===== src/rtl/alu_operand_stage.sv =====
// Operand/opcode holding stage in front of the ALU, with a registered result and valid/ready output.
// Optional accumulator chaining (result written back into operand A) is enabled by ALU_ACC_FEEDBACK_EN.
module alu_operand_stage #(
    parameter int DATA_WIDTH = 8
) (
    input  logic                  clk,
    input  logic                  rst_n,
    input  logic [DATA_WIDTH-1:0] data_in,
    input  logic                  ld_a,
    input  logic                  ld_b,
    input  logic [4:0]            op_in,
    input  logic                  start,
    output logic [DATA_WIDTH-1:0] alu_a,
    output logic [DATA_WIDTH-1:0] alu_b,
    output logic [4:0]            alu_opcode,
    input  logic [DATA_WIDTH-1:0] alu_c,
    input  logic [3:0]            alu_status,
    output logic [DATA_WIDTH-1:0] result,
    output logic [3:0]            flags,
    output logic                  result_valid,
    input  logic                  result_ready,
    output logic                  busy
);

    // Handshake: result/flags are presented while result_valid is high and are held
    // unchanged until a rising edge sees result_valid & result_ready, which is the transfer.
    typedef enum logic [1:0] {
        S_IDLE = 2'd0,
        S_EXEC = 2'd1,
        S_DONE = 2'd2
    } state_t;

    state_t                r_state;
    state_t                w_next_state;
    logic [DATA_WIDTH-1:0] r_alu_a;
    logic [DATA_WIDTH-1:0] r_alu_b;
    logic [4:0]            r_alu_opcode;
    logic [DATA_WIDTH-1:0] r_result;
    logic [3:0]            r_flags;
    logic                  r_result_valid;

    logic                  w_load_a;
    logic                  w_load_b;
    logic                  w_issue;
    logic                  w_capture;
    logic                  w_xfer;
    logic                  w_busy;

    always_ff @(posedge clk or negedge rst_n) begin
        if (!rst_n) begin
            r_state <= S_IDLE;
        end else begin
            r_state <= w_next_state;
        end
    end

    always_comb begin
        w_next_state = r_state;
        case (r_state)
            S_IDLE:  if (start) w_next_state = S_EXEC;
            S_EXEC:  w_next_state = S_DONE;
            S_DONE:  if (r_result_valid && result_ready) w_next_state = S_IDLE;
            default: w_next_state = S_IDLE;
        endcase
    end

    // Strobes are qualified by state so bus activity outside IDLE never reaches the registers.
    always_comb begin
        w_load_a  = 1'b0;
        w_load_b  = 1'b0;
        w_issue   = 1'b0;
        w_capture = 1'b0;
        w_xfer    = 1'b0;
        w_busy    = 1'b1;
        case (r_state)
            S_IDLE: begin
                w_load_a = ld_a;
                w_load_b = ld_b;
                w_issue  = start;
                w_busy   = 1'b0;
            end
            S_EXEC:  w_capture = 1'b1;
            S_DONE:  w_xfer = r_result_valid && result_ready;
            default: w_busy = 1'b1;
        endcase
    end

    always_ff @(posedge clk or negedge rst_n) begin
        if (!rst_n) begin
            r_alu_a <= '0;
        end else if (w_load_a) begin
            r_alu_a <= data_in;
`ifdef ALU_ACC_FEEDBACK_EN
        end else if (w_xfer) begin
            r_alu_a <= r_result;
`endif
        end
    end

    always_ff @(posedge clk or negedge rst_n) begin
        if (!rst_n) begin
            r_alu_b      <= '0;
            r_alu_opcode <= '0;
        end else begin
            if (w_load_b) r_alu_b <= data_in;
            if (w_issue)  r_alu_opcode <= op_in;
        end
    end

    always_ff @(posedge clk or negedge rst_n) begin
        if (!rst_n) begin
            r_result       <= '0;
            r_flags        <= '0;
            r_result_valid <= 1'b0;
        end else if (w_capture) begin
            r_result       <= alu_c;
            r_flags        <= alu_status;
            r_result_valid <= 1'b1;
        end else if (w_xfer) begin
            r_result_valid <= 1'b0;
        end
    end

    assign alu_a        = r_alu_a;
    assign alu_b        = r_alu_b;
    assign alu_opcode   = r_alu_opcode;
    assign result       = r_result;
    assign flags        = r_flags;
    assign result_valid = r_result_valid;
    assign busy         = w_busy;

endmodule


===== config.mk =====
export PLATFORM = asap7
export DESIGN_NAME = alu_operand_stage
export DESIGN_NICKNAME = d
export VERILOG_FILES = /design/src/rtl/alu_operand_stage.sv
export SDC_FILE = /design/constraint.sdc
export NUM_CORES = 1
export LEC_CHECK = 0
export BUFFER_PORTS_ARGS = -buffer_cell BUFx2_ASAP7_75t_R
export CAP_MARGIN = 20
export CORE_MARGIN = 1.2
export CORE_UTILIZATION = 50
export CORNER = WC
export DETAILED_ROUTE_END_ITERATION = 6
export PLACE_DENSITY = 0.91
export SETUP_SLACK_MARGIN = 30.0
export SLEW_MARGIN = 20
export SYNTH_ARGS = -nofsm -noshare
export SYNTH_HDL_FRONTEND = slang
export SYNTH_SLANG_ARGS = --single-unit

===== constraint.sdc =====
# times in ps, capacitances in fF
create_clock -name clk -period 330 [get_ports clk]
set_input_delay 33 -clock clk [delete_from_list [all_inputs] [get_ports clk]]
set_output_delay 33 -clock clk [all_outputs]
set_load 0.5 [all_outputs]

==> out/results.tsv, run 1 <==
metric	value	unit
hold_slack	5.64	ps
timing.reg2reg.worst_path_depth	5	
die_y	9.26	um
post_route_clock_period_utilization	0.929	
timing.critical_path.arrival	273	ps
holdCritPathClass	in2async	
tritoncts.num_buffers	5	
pwr-share-clk	0.116	
register_share_of_total_power	0.413	
drt-vias-per-instance	5.52	
critical_path_required_time	297	ps
crit_type	reg2out	
postLayoutSetupSlackWorst	23.5	ps
initial_cell_density_of_the_core	0.533	
place.detailed.hpwl	364	um
flow.area_growth_from_synthesis	47.3	%
worst_setup_path_startpoint	r_state[0]	
dr.pass1.iters	2	
worstReg2RegEnd	r_state[1]	
root_buffer	BUFx2	
postSynthCellCount	159	
finalNonFillerCells	353	
totalWireLength	560	um
cts.path.max_buffers	2	
max_freq	3260	MHz
vias_in_the_first_global_route	1880	
clock_tree_skew_after_final_layout	7.90	ps
numPortBuffers	65	
detail_route.iter0.violations	24	
ff_latch_count_synth	36	
pre_cts_slack	11.3	ps
rsz_0062_raised_after_global_routing	true	
worst_setup_path_endpoint	busy	
total_neg_setup_slack	0	ps
cts_tree	done	
max_slew.worst_pin.slew	116	ps
timing.critical_path.max_delay_family	flip-flops	
fp.coreArea	44.1	um2
switching_share	0.332	
largest_net_degree_at_the_start_of_global_routing	37	
htree_levels	2	
critical-path-max-stage-delay	112	ps
power_density	13900	mW/mm2
setup_violations	0	
clock_sink_count	36	
maxSlewViolCount	0	
power.internal	0.000322	W
yosys.cell_types.count	14	
ir_drop	3.21	mV
number_of_rows_in_the_core_area	24	
final-hold-violation-count	0	
critical_path.reg2reg.startpoint	r_state[1]	
startpoint_type	flip-flop	
timing.final.crit_period	306	ps
mostFrequentLayoutCells	108 x BUFx2, 36 x DFFASRHQNx1, 36 x TIEHIx1	
max-slew-margin-rel	0.637	
worst-path-stages	3	
switchingPower	0.000161	W
timing.critical_path.slowest_stage_cell	DFFASRHQNx1	
groute.usage.overall	0.0744	
clk_latency	78	ps
syn_area_per_cell	0.148	um2
seq_area_frac_synth	0.581	
path_clk_slew	51	ps
timing.critical_path.mode_cell	BUFx3	
finalWeightedCongestion	0.525	
vias	1950	
design.final.nets	335	
die-area	85.7	um2
max_capacitance_violation_count	0	
run_status	finished, final reports clean	
die_w	9.26	um
synth.yosys.warnings	1	
area_of_the_multi_input_gates	6.91	um2
leakage	320	nW
diodes	0	
grt_remaining_overflow	0	
seq_area	13.6	um2
drc	0	
critical_path.cell_chain	BUFx3 > NAND2x1 > BUFx3	
dr_wl_cell	1.59	um
number_of_nets_with_antenna_violations_after_detailed_routing	0	
synth_area	23.5	um2
num-fill-cells	211	
share_of_post_route_cells_with_drive_strength_above_1	0.436	
cp_max_fo	3	
utilization	0.785	
path_buf_inv	2	
most_common_cell_after_layout_fill_and_taps_aside	BUFx2	
grt_pass1_wl	835	um
rrSetupSlack	29	ps
ios	66	
timing.critical_path.to_type	output port	
power.combinational.fraction	0.471	
placed_cells	302	
-- per-layer routing --
layer,global-route usage,wire length [um],vias to the layer above
M1,-,-,736
M3,0.153,284,174
M2,0.141,180,1004
M4,0.0408,68,36
M7,0,0,-
M5,0.0292,27,0
M6,0,0,0
-- per-stage QoR --
stage,instance area (um2),total power (W)
CTS,33.2,0.000469
detailed placement,30.2,0.000402
finish,34.6,0.000483
global placement,30.2,0.000397
floorplan,25.0,0.000341
global route,34.6,0.000503
-- area by class of cell --
type	count	share of cell area
flip-flops and latches	36	0.394
repair buffers	113	0.253
multi-input cells	75	0.200
inverters	37	0.0476
tie cells	36	0.0455
well taps	48	0.0404
clock buffers	8	0.0198
-- power by group through the flow --
stage                     combinational, W  sequential (W)   clock, W
after global placement            0.000196        0.000201          0
after detailed placement          0.000200        0.000202          0
after floorplan                   0.000144        0.000197          0
after global routing              0.000242        0.000203  0.0000585
final                             0.000228        0.000200  0.0000558
after CTS                         0.000215        0.000198  0.0000554
-- flip-flops by register name, summed over array words and instances (netlist names) --
register / count
alu_b: 8
alu_a: 8
flags: 4
result_valid: 1
r_state: 2
alu_opcode: 5
result: 8
-- cell families after synthesis --
family                 count (synthesis)  synth area share
AO/OA/AOI/OAI                         37             0.144
flip-flops                            36             0.581
AND/OR/NAND/NOR                       38             0.141
buffers and inverters                 47             0.132
other                                  1           0.00186
-- cells in the mapped netlist --
master,number,area [um2]
DFFASRHQNx1,36,13.6
INVx1,36,1.57
AO21x1,31,2.71
NOR2x1,21,1.84
AND3x1,15,1.31
BUFx6f,5,0.729
AO21x2,4,0.408
BUFx2,3,0.219
BUFx12f,2,0.525
NAND2x1,2,0.175
AOI22x1,1,0.146
INVx2,1,0.0583
OA211x2,1,0.117
TIEHIx1,1,0.0437
-- worst min-delay path by stage --
stage / end / slack [ps] / cells past startpoint
after floorplan: alu_a[0] / 5 / 0
after global placement: alu_opcode[4] / 69 / 2
after detailed placement: alu_opcode[1] / 71 / 2
after CTS: flags[3] / 0.3 / 3
after global routing: alu_opcode[4] / 0.09 / 3
final: alu_b[5] / 6 / 3
-- worst min-delay path, cell delays in order --
cell	delay [ps]
BUFx2	19
BUFx2	23
BUFx2	61
-- what timing repair did --
item,CTS,global route
cloned,0,2
setup buffers,5,2
hold buffers,25,7
setup endpoints to repair,18,22
hold endpoints to repair,68,22
gates resized for setup,8,10
(Power assumes the default switching activity.)
==> run 2, diff against run 1 <==
--- a/config.mk
+++ b/config.mk
@@ -8,10 +8,11 @@
 export BUFFER_PORTS_ARGS = -buffer_cell BUFx2_ASAP7_75t_R
 export CAP_MARGIN = 20
 export CORE_MARGIN = 1.2
-export CORE_UTILIZATION = 50
+export CORE_UTILIZATION = 52
 export CORNER = WC
+export CTS_BUF_LIST = BUFx8_ASAP7_75t_R
 export DETAILED_ROUTE_END_ITERATION = 6
-export PLACE_DENSITY = 0.91
+export PLACE_DENSITY = 0.94
 export SETUP_SLACK_MARGIN = 30.0
 export SLEW_MARGIN = 20
 export SYNTH_ARGS = -nofsm -noshare
==> out/results.tsv, run 2 (same netlist as run 1, synthesis figures left out) <==
metric	value	unit	change
run_status	finished, final reports clean		
most_common_cell_after_layout_fill_and_taps_aside	BUFx2		
flow.area_growth_from_synthesis	42.7	%	
max-slew-margin-rel	0.726		+0.0890
design.final.nets	312		-6.9%
ios	66		unchanged
die_y	9.12	um	-1.4%
vias	1786		-8.4%
critical_path.cell_chain	BUFx3 > NAND2x1 > BUFx2		
fp.coreArea	43.0	um2	-2.4%
detail_route.iter0.violations	20		-17%
final-hold-violation-count	0		unchanged
path_buf_inv	2		unchanged
number_of_nets_with_antenna_violations_after_detailed_routing	0		unchanged
timing.critical_path.max_delay_family	flip-flops		
maxSlewViolCount	0		unchanged
numPortBuffers	65		unchanged
startpoint_type	flip-flop		
initial_cell_density_of_the_core	0.546		+0.0130
rsz_0062_raised_after_global_routing	true		
htree_levels	2		unchanged
root_buffer	BUFx8		
crit_type	reg2out		
timing.critical_path.to_type	output port		
grt_pass1_wl	766	um	-8.3%
critical-path-max-stage-delay	109	ps	-3 ps
utilization	0.779		-0.00591
max_capacitance_violation_count	0		unchanged
clock_sink_count	36		unchanged
dr_wl_cell	1.47	um	-7.2%
dr.pass1.iters	3		+1
drt-vias-per-instance	5.41		-2.0%
setup_violations	0		unchanged
finalInstanceArea	33.5	um2	-3.1%
place.detailed.hpwl	349	um	-4.2%
drc	0		unchanged
mostFrequentLayoutCells	80 x BUFx2, 36 x INVx1, 36 x DFFASRHQNx1, 36 x TIEHIx1, 31 x AO21x1		
holdCritStartpoint	data_in[0]		
timing.final.crit_period	299	ps	-7.16 ps
holdCritPathClass	in2reg		
clock_tree_skew_after_final_layout	2.63	ps	-5.27 ps
post_route_clock_period_utilization	0.907		-0.0217
worst_setup_path_startpoint	r_state[0]		
leakage	311	nW	-3.0%
placedInstanceArea	30.1	um2	-0.19%
share_of_post_route_cells_with_drive_strength_above_1	0.372		-0.0637
clk_latency	66	ps	-11 ps
totalWireLength	486	um	-13%
finalWeightedCongestion	0.537		+2.3%
number_of_rows_in_the_core_area	24		unchanged
cts.path.max_buffers	2		unchanged
cp_max_fo	4		+1
timing.critical_path.slowest_stage_cell	DFFASRHQNx1		
ir_drop	3.46	mV	+7.6%
finalNonFillerCells	330		-6.5%
power_density	15200	mW/mm2	+8.7%
critical_path_required_time	297	ps	about the same
total_neg_setup_slack	0	ps	unchanged
die_w	9.12	um	-1.4%
die-area	83.2	um2	-2.9%
groute.usage.overall	0.0706		-0.00374
grt_remaining_overflow	0		unchanged
placed_cells	302		unchanged
tritoncts.num_buffers	5		unchanged
vias_in_the_first_global_route	1620		-14%
timing.critical_path.arrival	266	ps	-7 ps
path_clk_slew	22	ps	-29 ps
largest_net_degree_at_the_start_of_global_routing	37		unchanged
cts_tree	done		
max_freq	3340	MHz	+2.4%
max_slew.worst_pin.slew	87.7	ps	-28.5 ps
critical_path.reg2reg.startpoint	r_state[0]		
diodes	0		unchanged
run 2: changes by cell type in the layout (fill, tap and decap cells not counted), sizes merged:
cell	change
INV	+1
BUF	-24
run 2: area by class of cell:
class,instances,area [um2]
flip-flops and latches,36,13.6
fillers,207,9.49
repair buffers,90,7.23
multi-input cells,75,6.77
inverters,37,1.63
tie cells,36,1.57
well taps,48,1.40
clock buffers,7,1.22
clock inverters,1,0.0729
run 2: final timing paths:
path                                      to  slack (ps)  cells past startpoint
worst max-delay path                    busy          31                      3
worst min-delay path                alu_a[0]           2                      2
worst max register to register      alu_a[2]          34                      5
worst min register to register  result_valid          97                      1
max in group asynchronous          result[5]         253                      4
min in group asynchronous           alu_b[0]           8                      3
run 2: through the flow:
| stage | hold WS, ps | total power [W] | worst slack [ps] |
|---|---|---|---|
| floorplan | 4.75 | 0.000341 | 45.7 |
| global placement | 69.1 | 0.000395 | 17.2 |
| detailed placement | 69.5 | 0.000400 | 6.98 |
| CTS | 0.430 | 0.000495 | 13.1 |
| global route | 0.0985 | 0.000530 | 24.7 |
| finish | 1.60 | 0.000509 | 30.7 |
run 2: timing repair:
item | CTS | global route
setup buffers | 1 | 5
endpoints found under the setup margin | 13 | 17
hold buffers | 9 | 3
gates resized for setup | 2 | 9
hold endpoints to repair | 9 | 4
run 2: worst reg2reg max path, stage delays in order, from the launching register on:
cell and delay [ps]:
DFFASRHQNx1 109, BUFx3 43, AND3x1 27, BUFx6f 37
NOR2x1 23, AO21x1 27
run 2: per-layer routing:
layer / GRT usage / up-vias / wire [um]
M3: 0.137 / 142 / 234
M7: 0 / - / 0
M1: - / 690 / -
M5: 0.0292 / 0 / 25
M4: 0.0400 / 37 / 60
M6: 0 / 0 / 0
M2: 0.141 / 917 / 166
run 2: power by group:
part | internal (W) | leakage (nW) | total, W | switching [W]
clock network | 0.0000570 | 24.2 | 0.0000911 | 0.0000341
logic | 0.000124 | 203 | 0.000218 | 0.0000935
registers | 0.000171 | 83.2 | 0.000200 | 0.0000293
==> run 3, diff against run 2 <==
--- a/config.mk
+++ b/config.mk
@@ -13,6 +13,7 @@
 export CTS_BUF_LIST = BUFx8_ASAP7_75t_R
 export DETAILED_ROUTE_END_ITERATION = 6
 export PLACE_DENSITY = 0.94
+export REMOVE_ABC_BUFFERS = 1
 export SETUP_SLACK_MARGIN = 30.0
 export SLEW_MARGIN = 20
 export SYNTH_ARGS = -nofsm -noshare
==> out/results.tsv, run 3 (same netlist as run 1, synthesis figures left out) <==
metric	value	unit	change
holdCritStartpoint	data_in[4]		
max_slew.worst_pin.slew	91.6	ps	+3.95 ps
max_freq	3290	MHz	-1.4%
detail_route.iter0.violations	46		+130%
max_capacitance_violation_count	0		unchanged
total_power	0.000478	W	-6.0%
vias	1724		-3.5%
fp.coreArea	43.0	um2	unchanged
mostFrequentLayoutCells	76 x BUFx2, 36 x INVx1, 36 x DFFASRHQNx1, 36 x TIEHIx1, 31 x AO21x1		
timing.reg2reg.worst_path_depth	3		-2
number_of_nets_with_antenna_violations_after_detailed_routing	0		unchanged
maxSlewViolCount	0		unchanged
vias_in_the_first_global_route	1741		+7.5%
ir_drop	3.27	mV	-5.2%
utilization	0.757		-0.0224
number_of_rows_in_the_core_area	24		unchanged
drt-vias-per-instance	5.35		-1.1%
power_density	14700	mW/mm2	-3.2%
worst_hold_path.endpoint	alu_b[4]		
path_buf_inv	2		unchanged
max-slew-margin-rel	0.714		-0.0123
holdCritPathClass	in2reg		
setup_violations	0		unchanged
placedInstanceArea	30.1	um2	about the same
critical-path-max-stage-delay	114	ps	+5 ps
finalNonFillerCells	322		-2.4%
dr_wl_cell	1.46	um	-0.68%
tritoncts.num_buffers	5		unchanged
cp_max_fo	5		+1
cts.path.max_buffers	2		unchanged
ios	66		unchanged
final-hold-violation-count	0		unchanged
root_buffer	BUFx8		
numPortBuffers	65		unchanged
share_of_post_route_cells_with_drive_strength_above_1	0.354		-0.0183
finalInstanceArea	32.6	um2	-2.9%
clock_tree_skew_after_final_layout	2.75	ps	+0.119 ps
grt_pass1_wl	775	um	+1.2%
timing.critical_path.max_delay_family	flip-flops		
critical_path.reg2reg.startpoint	r_state[0]		
timing.critical_path.to_type	output port		
run_status	finished, final reports clean		
groute.usage.overall	0.0719		+0.00124
path_clk_slew	20	ps	about the same
die_y	9.12	um	unchanged
flow.area_growth_from_synthesis	38.6	%	
leakage	292	nW	-6.1%
diodes	0		unchanged
drc	0		unchanged
initial_cell_density_of_the_core	0.546		unchanged
dr.pass1.iters	2		-1
startpoint_type	flip-flop		
crit_type	reg2out		
timing.critical_path.mode_cell	BUFx3		
clock_sink_count	36		unchanged
die_w	9.12	um	unchanged
rrSetupSlack	34	ps	about the same
rsz_0062_raised_after_global_routing	true		
most_common_cell_after_layout_fill_and_taps_aside	BUFx2		
timing.final.crit_period	304	ps	+4.40 ps
placed_cells	301		-0.33%
grt_remaining_overflow	0		unchanged
die-area	83.2	um2	unchanged
htree_levels	2		unchanged
timing.critical_path.arrival	271	ps	+4 ps
total_neg_setup_slack	0	ps	unchanged
cts_tree	done		
holdPathStages	2		unchanged
critical_path_required_time	297	ps	about the same
totalWireLength	471	um	-3.1%
clk_latency	65	ps	about the same
design.final.nets	307		-1.6%
post_route_clock_period_utilization	0.920		+0.0133
critical_path.cell_chain	BUFx3 > NAND2x1 > BUFx3		
worstReg2RegEnd	flags[1]		
timing.critical_path.slowest_stage_cell	DFFASRHQNx1		
place.detailed.hpwl	357	um	+2.4%
finalWeightedCongestion	0.521		-2.9%
largest_net_degree_at_the_start_of_global_routing	37		unchanged
-- run 3: worst max path at each step --
stage / endpoint / depth (start not counted) / startpoint
after detailed placement: flags[3] / 3 / r_state[1]
after global routing: busy / 3 / r_state[0]
after CTS: busy / 3 / r_state[0]
final: busy / 3 / r_state[0]
after global placement: result[0] / 3 / r_state[1]
after floorplan: alu_a[5] / 2 / r_state[1]
-- run 3: worst register-to-register path: cells and delay by family (launching register included) --
family / cells / stage delay (ps)
compound gates: 1 / 41
flops: 1 / 108
simple gates: 1 / 62
buf+inv: 1 / 55
-- run 3: repair_timing --
action	in CTS	in global routing
endpoints found under the setup margin	17	17
hold buffers	5	6
cloned	0	1
setup buffers	1	1
resized for setup	4	3
pin swaps	0	1
hold endpoints to repair	5	14
-- run 3: power breakdown --
part | leakage [nW] | switching [W] | internal [W]
registers | 83.2 | 0.0000309 | 0.000171
logic | 192 | 0.0000901 | 0.000117
clock network | 16.5 | 0.0000290 | 0.0000403
-- run 3: cell type report --
| class | count | area [um2] |
|---|---|---|
| clock buffers | 5 | 0.875 |
| multi-input cells | 76 | 6.87 |
| well taps | 48 | 1.40 |
| repair buffers | 84 | 6.59 |
| fillers | 215 | 10.5 |
| inverters | 37 | 1.63 |
| flip-flops and latches | 36 | 13.6 |
| tie cells | 36 | 1.57 |
-- run 3: per-layer routing --
layer,routed length [um],global-route usage
M4,44,0.0266
M2,158,0.136
M7,0,0
M6,0,0
M5,37,0.0490
M3,231,0.142
-- run 3: through the flow --
stage,hold slack (ps),setup slack [ps]
final,1.03,26.3
after global routing,0.0999,18.0
after CTS,0.0352,25.5
after detailed placement,70.2,12.8
after global placement,69.0,21.6
after floorplan,4.75,-62.6
